--- src/rtl/plic_claim_agent_pkg.sv ---
// Shared PLIC definitions: register offsets, ID width and claim-agent state encoding.
package plic_claim_agent_pkg;

    localparam logic [31:0] PLIC_CLAIMCOMP_ADDR = 32'h24;
    localparam int unsigned PLIC_IRQ_WIDTH      = 5;

    typedef enum logic [2:0] {
        StIdle,
        StClmSetup,
        StClmAccess,
        StDispatch,
        StWaitDone,
        StCmpSetup,
        StCmpAccess,
        StGap
    } plic_claim_state_e;

endpackage

--- src/rtl/plic_claim_agent.sv ---
// PLIC target-side claim/complete engine: claims over APB, dispatches the ID to a
// hardware handler, and writes the completion back once the handler is done.
module plic_claim_agent
    import plic_claim_agent_pkg::*;
#(
    parameter logic [31:0] BASE_ADDR      = 32'h0000_0000,
    parameter int unsigned IRQ_WIDTH      = PLIC_IRQ_WIDTH,
    parameter int unsigned SPUR_CNT_WIDTH = 8
) (
    input  logic                      clk_i,
    input  logic                      rst_i,
    input  logic                      irq_i,
    output logic [31:0]               paddr_o,
    output logic [2:0]                pprot_o,
    output logic                      psel_o,
    output logic                      penable_o,
    output logic                      pwrite_o,
    output logic [31:0]               pwdata_o,
    output logic [3:0]                pstrb_o,
    input  logic                      pready_i,
    input  logic [31:0]               prdata_i,
    input  logic                      pslverr_i,
    output logic [IRQ_WIDTH-1:0]      id_o,
    output logic                      id_valid_o,
    input  logic                      id_ready_i,
    input  logic                      done_i,
    output logic                      busy_o,
    output logic                      err_o,
    output logic [SPUR_CNT_WIDTH-1:0] spur_cnt_o
);

    localparam logic [31:0] ClaimAddr = BASE_ADDR + PLIC_CLAIMCOMP_ADDR;

    plic_claim_state_e state_q;

    logic unused_prdata;
    assign unused_prdata = ^prdata_i[31:IRQ_WIDTH];

    assign pprot_o = 3'b000;
    assign busy_o  = (state_q != StIdle);

    // APB outputs are loaded on the transition into each phase so they are registered
    // and stay constant from SETUP through the pready cycle.
    always_ff @(posedge clk_i or posedge rst_i) begin
        if (rst_i) begin
            state_q    <= StIdle;
            paddr_o    <= '0;
            psel_o     <= 1'b0;
            penable_o  <= 1'b0;
            pwrite_o   <= 1'b0;
            pwdata_o   <= '0;
            pstrb_o    <= 4'h0;
            id_o       <= '0;
            id_valid_o <= 1'b0;
            err_o      <= 1'b0;
            spur_cnt_o <= '0;
        end else begin
            err_o <= 1'b0;
            case (state_q)
                StIdle: begin
                    if (irq_i) begin
                        state_q   <= StClmSetup;
                        psel_o    <= 1'b1;
                        penable_o <= 1'b0;
                        pwrite_o  <= 1'b0;
                        paddr_o   <= ClaimAddr;
                        pstrb_o   <= 4'h0;
                    end
                end
                StClmSetup: begin
                    state_q   <= StClmAccess;
                    penable_o <= 1'b1;
                end
                StClmAccess: begin
                    if (pready_i) begin
                        psel_o    <= 1'b0;
                        penable_o <= 1'b0;
                        paddr_o   <= '0;
                        if (pslverr_i) begin
                            err_o   <= 1'b1;
                            state_q <= StGap;
                        end else if (prdata_i[IRQ_WIDTH-1:0] == '0) begin
                            if (spur_cnt_o != '1) begin
                                spur_cnt_o <= spur_cnt_o + SPUR_CNT_WIDTH'(1);
                            end
                            state_q <= StGap;
                        end else begin
                            id_o       <= prdata_i[IRQ_WIDTH-1:0];
                            id_valid_o <= 1'b1;
                            state_q    <= StDispatch;
                        end
                    end
                end
                StDispatch: begin
                    if (id_ready_i) begin
                        id_valid_o <= 1'b0;
                        state_q    <= StWaitDone;
                    end
                end
                StWaitDone: begin
                    if (done_i) begin
                        state_q   <= StCmpSetup;
                        psel_o    <= 1'b1;
                        penable_o <= 1'b0;
                        pwrite_o  <= 1'b1;
                        paddr_o   <= ClaimAddr;
                        pwdata_o  <= 32'(id_o);
                        pstrb_o   <= 4'hF;
                    end
                end
                StCmpSetup: begin
                    state_q   <= StCmpAccess;
                    penable_o <= 1'b1;
                end
                StCmpAccess: begin
                    if (pready_i) begin
                        err_o     <= pslverr_i;
                        psel_o    <= 1'b0;
                        penable_o <= 1'b0;
                        pwrite_o  <= 1'b0;
                        paddr_o   <= '0;
                        pwdata_o  <= '0;
                        pstrb_o   <= 4'h0;
                        state_q   <= StGap;
                    end
                end
                StGap: begin
                    state_q <= StIdle;
                end
                default: begin
                    state_q <= StIdle;
                end
            endcase
        end
    end

endmodule

--- config.mk ---
export PLATFORM = ihp-sg13g2
export DESIGN_NAME = plic_claim_agent
export DESIGN_NICKNAME = d
export VERILOG_FILES = /design/src/rtl/plic_claim_agent_pkg.sv /design/src/rtl/plic_claim_agent.sv
export SDC_FILE = /design/constraint.sdc
export NUM_CORES = 1
export LEC_CHECK = 0
export BUFFER_PORTS_ARGS = -buffer_cell sg13g2_buf_2
export CORE_MARGIN = 25
export CORE_UTILIZATION = 39
export CTS_CLUSTER_DIAMETER = 100
export CTS_CLUSTER_SIZE = 7
export DETAILED_ROUTE_END_ITERATION = 8
export PLACE_DENSITY_LB_ADDON = 0.08
export SYNTH_ARGS = -nofsm -noshare
export SYNTH_HDL_FRONTEND = slang
export SYNTH_SLANG_ARGS = --single-unit
--- constraint.sdc ---
create_clock -name clk_i -period 1 [get_ports clk_i]
set_input_delay 0.05 -clock clk_i [delete_from_list [all_inputs] [get_ports clk_i]]
set_output_delay 0.05 -clock clk_i [all_outputs]
set_load 0.005 [all_outputs]
[Word level (Yosys, flattened, before mapping)]
Cells that the tools add are included.
Word-level totals
  register bits after elaboration: 89
  bits of input ports: 39
  output and inout bits: 90
  logic and storage cells: 83
Cells by class
  add/subtract/negate cells: 1
  eq/ne operators: 16
  muxes and demuxes: 35
  bitwise gates (word level): 2
  reduce and logical (&&, ||, !) cells: 18
Operator list (count)
  two-way mux 32 bit: 4
  one-hot mux 32 bit (3 select lines): 1
  one-hot mux 32 bit (2 select lines): 1
  one-hot mux 3 bit (8 select lines): 1
  two-way mux 3 bit: 7
  AND reduction 4 bit: 4
  AND reduction 5 bit: 3
  inequality test 2 bit (second input constant): 7
  equality test 3 bit (second input constant): 4
  two-way mux 1 bit: 12
  two-way mux 4 bit: 3
  one-hot mux 4 bit (3 select lines): 1
  nonzero test 3 bit: 3
  adder 8 x 1 -> 8 bit (second input constant): 1
  inequality test 8 bit (second input constant): 1
  equality test 3 x 2 -> 1 bit (second input constant): 2
  one-hot mux 1 bit (3 select lines): 2
  logical NOT 5 bit: 1
  one-hot mux 1 bit (2 select lines): 2
  one-hot mux 1 bit (4 select lines): 1
  nonzero test 2 bit: 2
  nonzero test 4 bit: 1
  OR reduction 2 bit: 2
  equality test 3 x 1 -> 1 bit (second input constant): 1
  other kinds (4): 5

[Depth between registers and ports, before layout]
Gate-level depths: netlist of run 1.
  depth in word-level cells: 5
  mapped depth: 5
  mapped depth without buffers: 4

[Least setup slack after synthesis of run 1]
OpenSTA, ideal clock, no wires.
  path type: reg2reg
  from: register state_q[0]
  to: register spur_cnt_o[2]
  setup time: 0.118 ns
  arrival: 0.907 ns
  slack: -0.026 ns
  stages on the path, launching flop included: 6
  path buffers: 1
  clock period less this slack: 1.026 ns
  cells stage by stage: dfrbpq_1 -> buf_16 -> nand2b_2 -> nor4_2 -> nand4_1 -> mux2_1
On the way
  word-level cells in the longest chain between the ends: 2
RTL lines
  start: declaration: RTL line plic_claim_agent.sv:34  | plic_claim_state_e state_q;
  start signal: assignment: RTL line plic_claim_agent.sv:46  | state_q <= StIdle;
  start signal: assignment: RTL line plic_claim_agent.sv:62  | state_q <= StClmSetup;
  start signal: assignment: RTL line plic_claim_agent.sv:71  | state_q <= StClmAccess;
  equality test 3 x 2 -> 1 bit: RTL line plic_claim_agent.sv:59  | case (state_q)
  AND reduction 5 bit (no line)
  end signal: assignment: RTL line plic_claim_agent.sv:84  | spur_cnt_o <= spur_cnt_o + SPUR_CNT_WIDTH'(1);
  end: declaration: RTL line plic_claim_agent.sv:29  | output logic [SPUR_CNT_WIDTH-1:0] spur_cnt_o
Every way passes these cells.
A chain may end at the register's enable or synchronous reset.

[Worst setup path in the final report of run 1]
  from: register state_q[1]
  to: register spur_cnt_o[5]
The elaborated chain is that of the path after synthesis.

==> results.tsv, run 1 <==
stage	metric	value	unit
finish	fraction of layout instances using a drive strength above 1	21.96	%
finish	Filler cells	441	
clock_network	Root Driver	buf_4	
placement	gpl congestion	0.5292	
floorplanning	# rows	22	
global_route	GRT overflow	0	
clock_network	clock buffer count from CTS	5	
timing	relative slew slack	91.03	%
synthesis	sequential fraction of the synthesis area	45.09	%
timing	worst slew pin tran	0.2250	ns
clock_network	worst skew pair latency	0.20	ns
global_route	vias in the first global route	1250	
job	max_cap viols	0	
clock_network	CTS tree	done	
floorplanning	starting density of the core	40.21	%
setup_path	Critical Path Fanout Max	4	
finish	n_diodes	0	
setup_path	crit path kind	reg -> reg	
timing	Worst Skew	0.005590	ns
setup_path	CP endpoint kind	register	
finish	Non-Filler Instances	255	
timing	final critical-path share of the clock period	99.30	%
power_and_ir_drop	net switching power	862.8	µW
floorplanning	Core Area	0.007025	mm²
synthesis	synthesized area per cell	14.64	µm²
synthesis	Synth area leaders	dfrbpq_1 (45%), buf_1 (17%), mux2_1 (7.1%), nand2_1 (5.4%), nand4_1 (1.9%)	
setup_path	critical path startpoint category	register	
drt	final WL	6635	µm
floorplanning	Ports	129	
synthesis	Synth cell types	30	
clock_network	CTS H-tree lvls	2	
synthesis	top-area cell type share of the netlist area	45.09	%
hold_path	HP Class	in -> reg	
clock_network	Clock Sinks	26	
placement	Placed Cells incl. Taps	245	
clock_network	clk slew on worst S/H paths	0.05	ns
drt	DR vias/cell	4.588	
drt	WL/cell	26.02	µm
setup_path	Worst EP required	1.09	ns
timing	Max Fclk	1007	MHz
synthesis	Post-Syn Instances	193	
timing	hold_ws	0.04267	ns
synthesis	commonest cells in the synthesized netlist	buf_1 (66), dfrbpq_1 (26), nand2_1 (21)	
power_and_ir_drop	internal power	2552	µW
finish	P&R area growth vs syn	19.46	%
timing	Final Hold Viols	0	
setup_path	crit path DAT	1.08	ns
floorplanning	Die W	135.1	µm
synthesis	Synth Flop Type	dfrbpq_1	
global_route	first-pass GRT wire length	9180	µm
placement	HPWL after DPL	5741	µm
synthesis	top-count cell post-synth	buf_1	
power_and_ir_drop	net switching fraction of the power	25.27	%
power_and_ir_drop	Clock power frac	12.5	%
synthesis	Ys Warns	1	
power_and_ir_drop	logic gate share of total power	29.7	%
timing	endpoints failing setup	0	
drt	DR pass1 iterations	4	
timing	fin. max-slew vios	0	
global_route	Total GRT Usage	4.788	%
clock_network	Clock Path Buffers	2	
floorplanning	Chip Height	135.1	µm
timing	unrepaired setup endpoints after global routing	true	
floorplanning	die area	0.01825	mm²
power_and_ir_drop	Max IR drop VDD	4716	µV
floorplanning	n_taps	0	
synthesis	FF+latch count, synth	26	
synthesis	mapped cell area	0.002825	mm²
placement	PortBufs	41	
power_and_ir_drop	Sequential Power Share	57.8	%
finish	layout net count	293	
global_route	largest net degree at the start of global routing	9	
synthesis	cell taking the most area after synthesis	dfrbpq_1	
global_route	antenna violations before repair	0	
timing	pins over their fanout limit	0	
drt	DRT antenna net count	0	
drt	1st-iter DRT viols	57	
drt	DR vias	1170	
drt	DRC viols	0	
power_and_ir_drop	PwrDens	1012	mW/mm²
timing	Final min period	0.9930	ns
outcome	status	finished clean	
power_and_ir_drop	Static Leak	0.2387	µW
[worst max-delay path: stages (launching register included)]
cell and delay (ns):
dfrbpq_2 0.20, nor2b_2 0.11, nand3b_1 0.14, nor4_2 0.23
mux2_1 0.20
[cells in the final DEF (no fill, tap or decap), types with 3 or more instances in the layout]
master	netlist	layout
buf_4	0	5
dfrbpq_1	26	23
o21ai_1	6	6
tielo	1	60
nand3_1	3	3
buf_2	1	41
nand4_1	5	5
mux2_1	11	11
buf_1	66	22
nand2b_1	5	5
and2_1	4	4
nor3_1	5	5
nand2_1	21	21
a21oi_1	6	6
a21o_1	4	4
nor2_1	7	7
dfrbpq_2	0	3
inv_1	5	7
[final cells by class]
class                           count  area, µm²  area share [%]
Timing Repair Buffer               64      571.5           16.94
Tie cell                           60      435.5           12.90
Clock inverter                      2      10.89          0.3226
Multi-Input combinational cell     92      970.7           28.76
Clock buffer                        6      79.83           2.366
Inverter                            5      27.22          0.8065
Sequential cell                    26       1279           37.90
[repair_timing]
action / 4_1_cts / 5_1_grt
resized for setup: 0 / 2
setup endpoints to repair: 0 / 14
setup buffers: 0 / 2
hold buffers: 0 / 0
[per-stage QoR]
| stage | instance area (µm²) | setup TNS [ns] | util, % | power [µW] | worst slack, ns |
|---|---|---|---|---|---|
| final | 3375 | 0 | 48.04 | 3415 | 0.006957 |
| after global routing | 3375 | -0.2626 | 48.04 | 3645 | -0.06764 |
| after CTS | 3357 | 0 | 47.78 | 3432 | 0.002803 |
| after detailed placement | 3266 | 0 | 46.49 | 3003 | 0.002567 |
| after global placement | 3266 | 0 | 46.49 | 2982 | 0.009552 |
| after floorplan | 3266 | -0.08603 | - | 2673 | -0.02134 |
[logic make-up after synthesis]
| kind of cell | count (synthesis) | share of synthesized area, % |
|---|---|---|
| AOI/OAI and AO/OA | 19 | 6.934 |
| xor gates and xnor gates | 2 | 1.028 |
| buffers and inverters | 74 | 20.68 |
| DFF | 26 | 45.09 |
| muxes | 11 | 7.065 |
| other | 1 | 0.2569 |
| and+or+nand+nor | 60 | 18.95 |
[state kept, by name, indices dropped and copies added, names as in the netlist]
name        cells
spur_cnt_o      8
id_o            5
pwdata_o        5
state_q         3
err_o           1
id_valid_o      1
paddr_o         1
penable_o       1
pstrb_o         1
[power groups by stage]
stage / Sequential (µW) / Combinational, µW / Clock [µW]
2_1_floorplan: 1960 / 714 / 0
3_3_place_gp: 1980 / 997 / 0
3_5_place_dp: 1990 / 1010 / 0
4_1_cts: 1970 / 1020 / 445
5_1_grt: 2010 / 1150 / 487
6_report: 1970 / 1010 / 428
[final timing paths]
| path | slack, ns | end | from | cells past startpoint |
|---|---|---|---|---|
| setup / recovery | 0.007 | spur_cnt_o[5]$_DFFE_PP0P_ | state_q[1]$_DFFE_PP0P_ | 4 |
| hold / removal | 0.04 | err_o$_DFF_PP0_ | pslverr_i | 2 |
| setup reg to reg | 0.007 | spur_cnt_o[5]$_DFFE_PP0P_ | state_q[1]$_DFFE_PP0P_ | 4 |
| hold reg to reg | 0.29 | pwdata_o[1]$_DFFE_PP0P_ | pwdata_o[1]$_DFFE_PP0P_ | 2 |
| max in group asynchronous | 0.52 | pwdata_o[4]$_DFFE_PP0P_ | rst_i | 3 |
| min in group asynchronous | 0.18 | spur_cnt_o[3]$_DFFE_PP0P_ | rst_i | 2 |
[routing by layer]
layer   vias to the layer above  routed length, µm  share of wire [%]  global-route usage (%)
Metal5                        -                  0                  0                       0
Metal4                        0                101                1.5                       0
Metal3                       16               2823                 43                   7.463
Metal2                      500               3710                 56                   12.24
Metal1                      654                  -                  -                       -
No activity file was read; power rests on OpenSTA's default activity.
==> run 2: changes to the inputs <==
Settings changed: RECOVER_POWER set to 50.
==> results.tsv, run 2 (synthesized netlist as in run 1, its figures left out) <==
stage	metric	value	unit	change
outcome	status	finished clean		
drt	Metal4 routed WL	61	µm	-40%
power_and_ir_drop	net switching power	862.5	µW	about the same
finish	design area	0.003357	mm²	-0.54%
floorplanning	Core Area	0.007025	mm²	unchanged
timing	worst slew pin tran	0.2250	ns	+0.00001359 ns
drt	DR vias	1165		-0.43%
power_and_ir_drop	PwrDens	1009	mW/mm²	-0.28%
setup_path	crit path kind	reg -> reg		
floorplanning	# rows	22		unchanged
floorplanning	Die W	135.1	µm	unchanged
clock_network	clock buffer count from CTS	5		unchanged
drt	DR vias/cell	4.569		-0.43%
drt	DRT antenna net count	0		unchanged
drt	Metal2 wire length	3751	µm	+1.1%
drt	DRC viols	0		unchanged
setup_path	critical path startpoint category	register		
global_route	vias in the first global route	1250		unchanged
finish	fraction of layout instances using a drive strength above 1	18.04	%	-3.9 points
timing	hold_ws	0.04223	ns	-0.0004392 ns
global_route	largest net degree at the start of global routing	9		unchanged
clock_network	worst skew pair latency	0.20	ns	about the same
hold_path	HP Class	in -> reg		
power_and_ir_drop	internal power	2525	µW	-1.1%
timing	fin. max-slew vios	0		unchanged
clock_network	Clock Sinks	26		unchanged
power_and_ir_drop	net switching fraction of the power	25.46	%	+0.20 points
setup_path	Worst EP required	1.09	ns	about the same
finish	most frequent cells in the layout	tielo (60), buf_1 (32), buf_2 (31), dfrbpq_1 (23), nand2_1 (21)		
setup_path	largest stage delay on the critical path	0.23	ns	about the same
finish	multi-input logic area	970.7	µm²	unchanged
setup_path	crit-path cells	nor2b_2 -> nand3b_1 -> nor4_2 -> mux2_1		
finish	Top reg by flops	spur_cnt_o		
floorplanning	Chip Height	135.1	µm	unchanged
global_route	antenna violations before repair	0		unchanged
drt	WL/cell	26.01	µm	about the same
drt	DR pass1 iterations	4		unchanged
clock_network	Root Driver	buf_4		
floorplanning	n_taps	0		unchanged
placement	Placed Cells incl. Taps	245		unchanged
drt	routed wl Metal3	2820	µm	-0.11%
timing	fin worst setup slack	0.007050	ns	+0.00009337 ns
finish	number of flip-flops in the largest register	8		unchanged
global_route	first-pass GRT wire length	9180	µm	unchanged
floorplanning	starting density of the core	40.21	%	unchanged
finish	Layout Utilization	47.78	%	-0.26 points
finish	Top Registers	spur_cnt_o x8, id_o x5, pwdata_o x5		
setup_path	CP endpoint kind	register		
placement	gpl congestion	0.5292		unchanged
global_route	GRT overflow	0		unchanged
timing	endpoints failing setup	0		unchanged
floorplanning	die area	0.01825	mm²	unchanged
power_and_ir_drop	logic gate share of total power	29.2	%	-0.5 points
clock_network	Clock Path Buffers	2		unchanged
placement	HPWL after DPL	5741	µm	unchanged
finish	n_diodes	0		unchanged
finish	Filler cells	448		+1.6%
finish	commonest non-fill, non-tap cell in the layout	tielo		
setup_path	Critical-path top delay cell	nor4_2		
setup_path	Critical Path Fanout Max	4		unchanged
timing	Final Hold Viols	0		unchanged
timing	Final min period	0.9930	ns	-0.00009337 ns
timing	unrepaired setup endpoints after global routing	true		
timing	Max Fclk	1007	MHz	about the same
global_route	Total GRT Usage	4.788	%	unchanged
power_and_ir_drop	Max IR drop VDD	4777	µV	+1.3%
finish	Non-Filler Instances	255		unchanged
floorplanning	Ports	129		unchanged
timing	Worst Skew	0.005590	ns	+0.0000002800 ns
finish	layout net count	293		unchanged
clock_network	CTS H-tree lvls	2		unchanged
clock_network	CTS tree	done		
placement	Post-Place Worst Slack	0.002567	ns	unchanged
power_and_ir_drop	Sequential Power Share	58.2	%	+0.4 points
finish	sequential standard cell area	0.001279	mm²	unchanged
clock_network	clk slew on worst S/H paths	0.05	ns	about the same
drt	final WL	6633	µm	about the same
power_and_ir_drop	Static Leak	0.2379	µW	-0.34%
setup_path	crit path DAT	1.08	ns	about the same
timing	final critical-path share of the clock period	99.30	%	about the same
placement	placed cell areas	0.003266	mm²	unchanged
drt	1st-iter DRT viols	62		+8.8%
timing	pins over their fanout limit	0		unchanged
finish	P&R area growth vs syn	18.82	%	
job	max_cap viols	0		unchanged
power_and_ir_drop	Clock power frac	12.6	%	about the same
timing	relative slew slack	91.03	%	about the same
placement	PortBufs	41		unchanged
run 2: cell types whose count changed in the layout (fill, tap and decap cells not counted):
cell / previous run / this run
buf_1: 22 / 32
buf_2: 41 / 31
run 2: worst paths after layout:
path | startpoint | end | slack [ns] | cells after the start
worst max-delay path | state_q[1]$_DFFE_PP0P_ | spur_cnt_o[5]$_DFFE_PP0P_ | 0.007 | 4
worst min-delay path | pslverr_i | err_o$_DFF_PP0_ | 0.04 | 2
worst max register to register | state_q[1]$_DFFE_PP0P_ | spur_cnt_o[5]$_DFFE_PP0P_ | 0.007 | 4
worst min register to register | pwdata_o[1]$_DFFE_PP0P_ | pwdata_o[1]$_DFFE_PP0P_ | 0.28 | 2
max in group asynchronous | rst_i | pwdata_o[4]$_DFFE_PP0P_ | 0.52 | 3
min in group asynchronous | rst_i | spur_cnt_o[3]$_DFFE_PP0P_ | 0.18 | 2
run 2: layout make-up:
cell class | instances | share of cell area (%)
Clock buffer | 6 | 2.378
Clock inverter | 2 | 0.3243
Inverter | 5 | 0.8108
Multi-Input combinational cell | 92 | 28.92
Sequential cell | 26 | 38.11
Tie cell | 60 | 12.97
Timing Repair Buffer | 64 | 16.49
run 2: metal layers:
metal	track usage, %	part of all wire (%)
Metal5	0	0
Metal3	7.463	43
Metal4	0	0.92
Metal2	12.24	57
run 2: critical path: cells and delay by family (launching register included):
kind | cells | cell delay [ns]
flip-flops | 1 | 0.20
multiplexers | 1 | 0.20
AND/OR/NAND/NOR | 3 | 0.48
run 2: timing repair:
action / in CTS / in global routing
hold buffers: 0 / 0
gates resized for setup: 0 / 2
setup endpoints to repair: 0 / 14
setup buffers: 0 / 2
run 2: power by group through the flow:
stage                     registers, µW  logic [µW]  clock network, µW
after CTS                          1970        1020                445
after global routing               2010        1120                487
after global placement             1980         997                  0
final                              1970         989                428
after floorplan                    1960         714                  0
after detailed placement           1990        1010                  0
run 2: through the flow:
| stage | setup TNS (ns) | power (µW) |
|---|---|---|
| after detailed placement | 0 | 3003 |
| final | 0 | 3387 |
| after global routing | -0.2615 | 3614 |
| after CTS | 0 | 3432 |
| after global placement | 0 | 2982 |
| after floorplan | -0.08603 | 2673 |
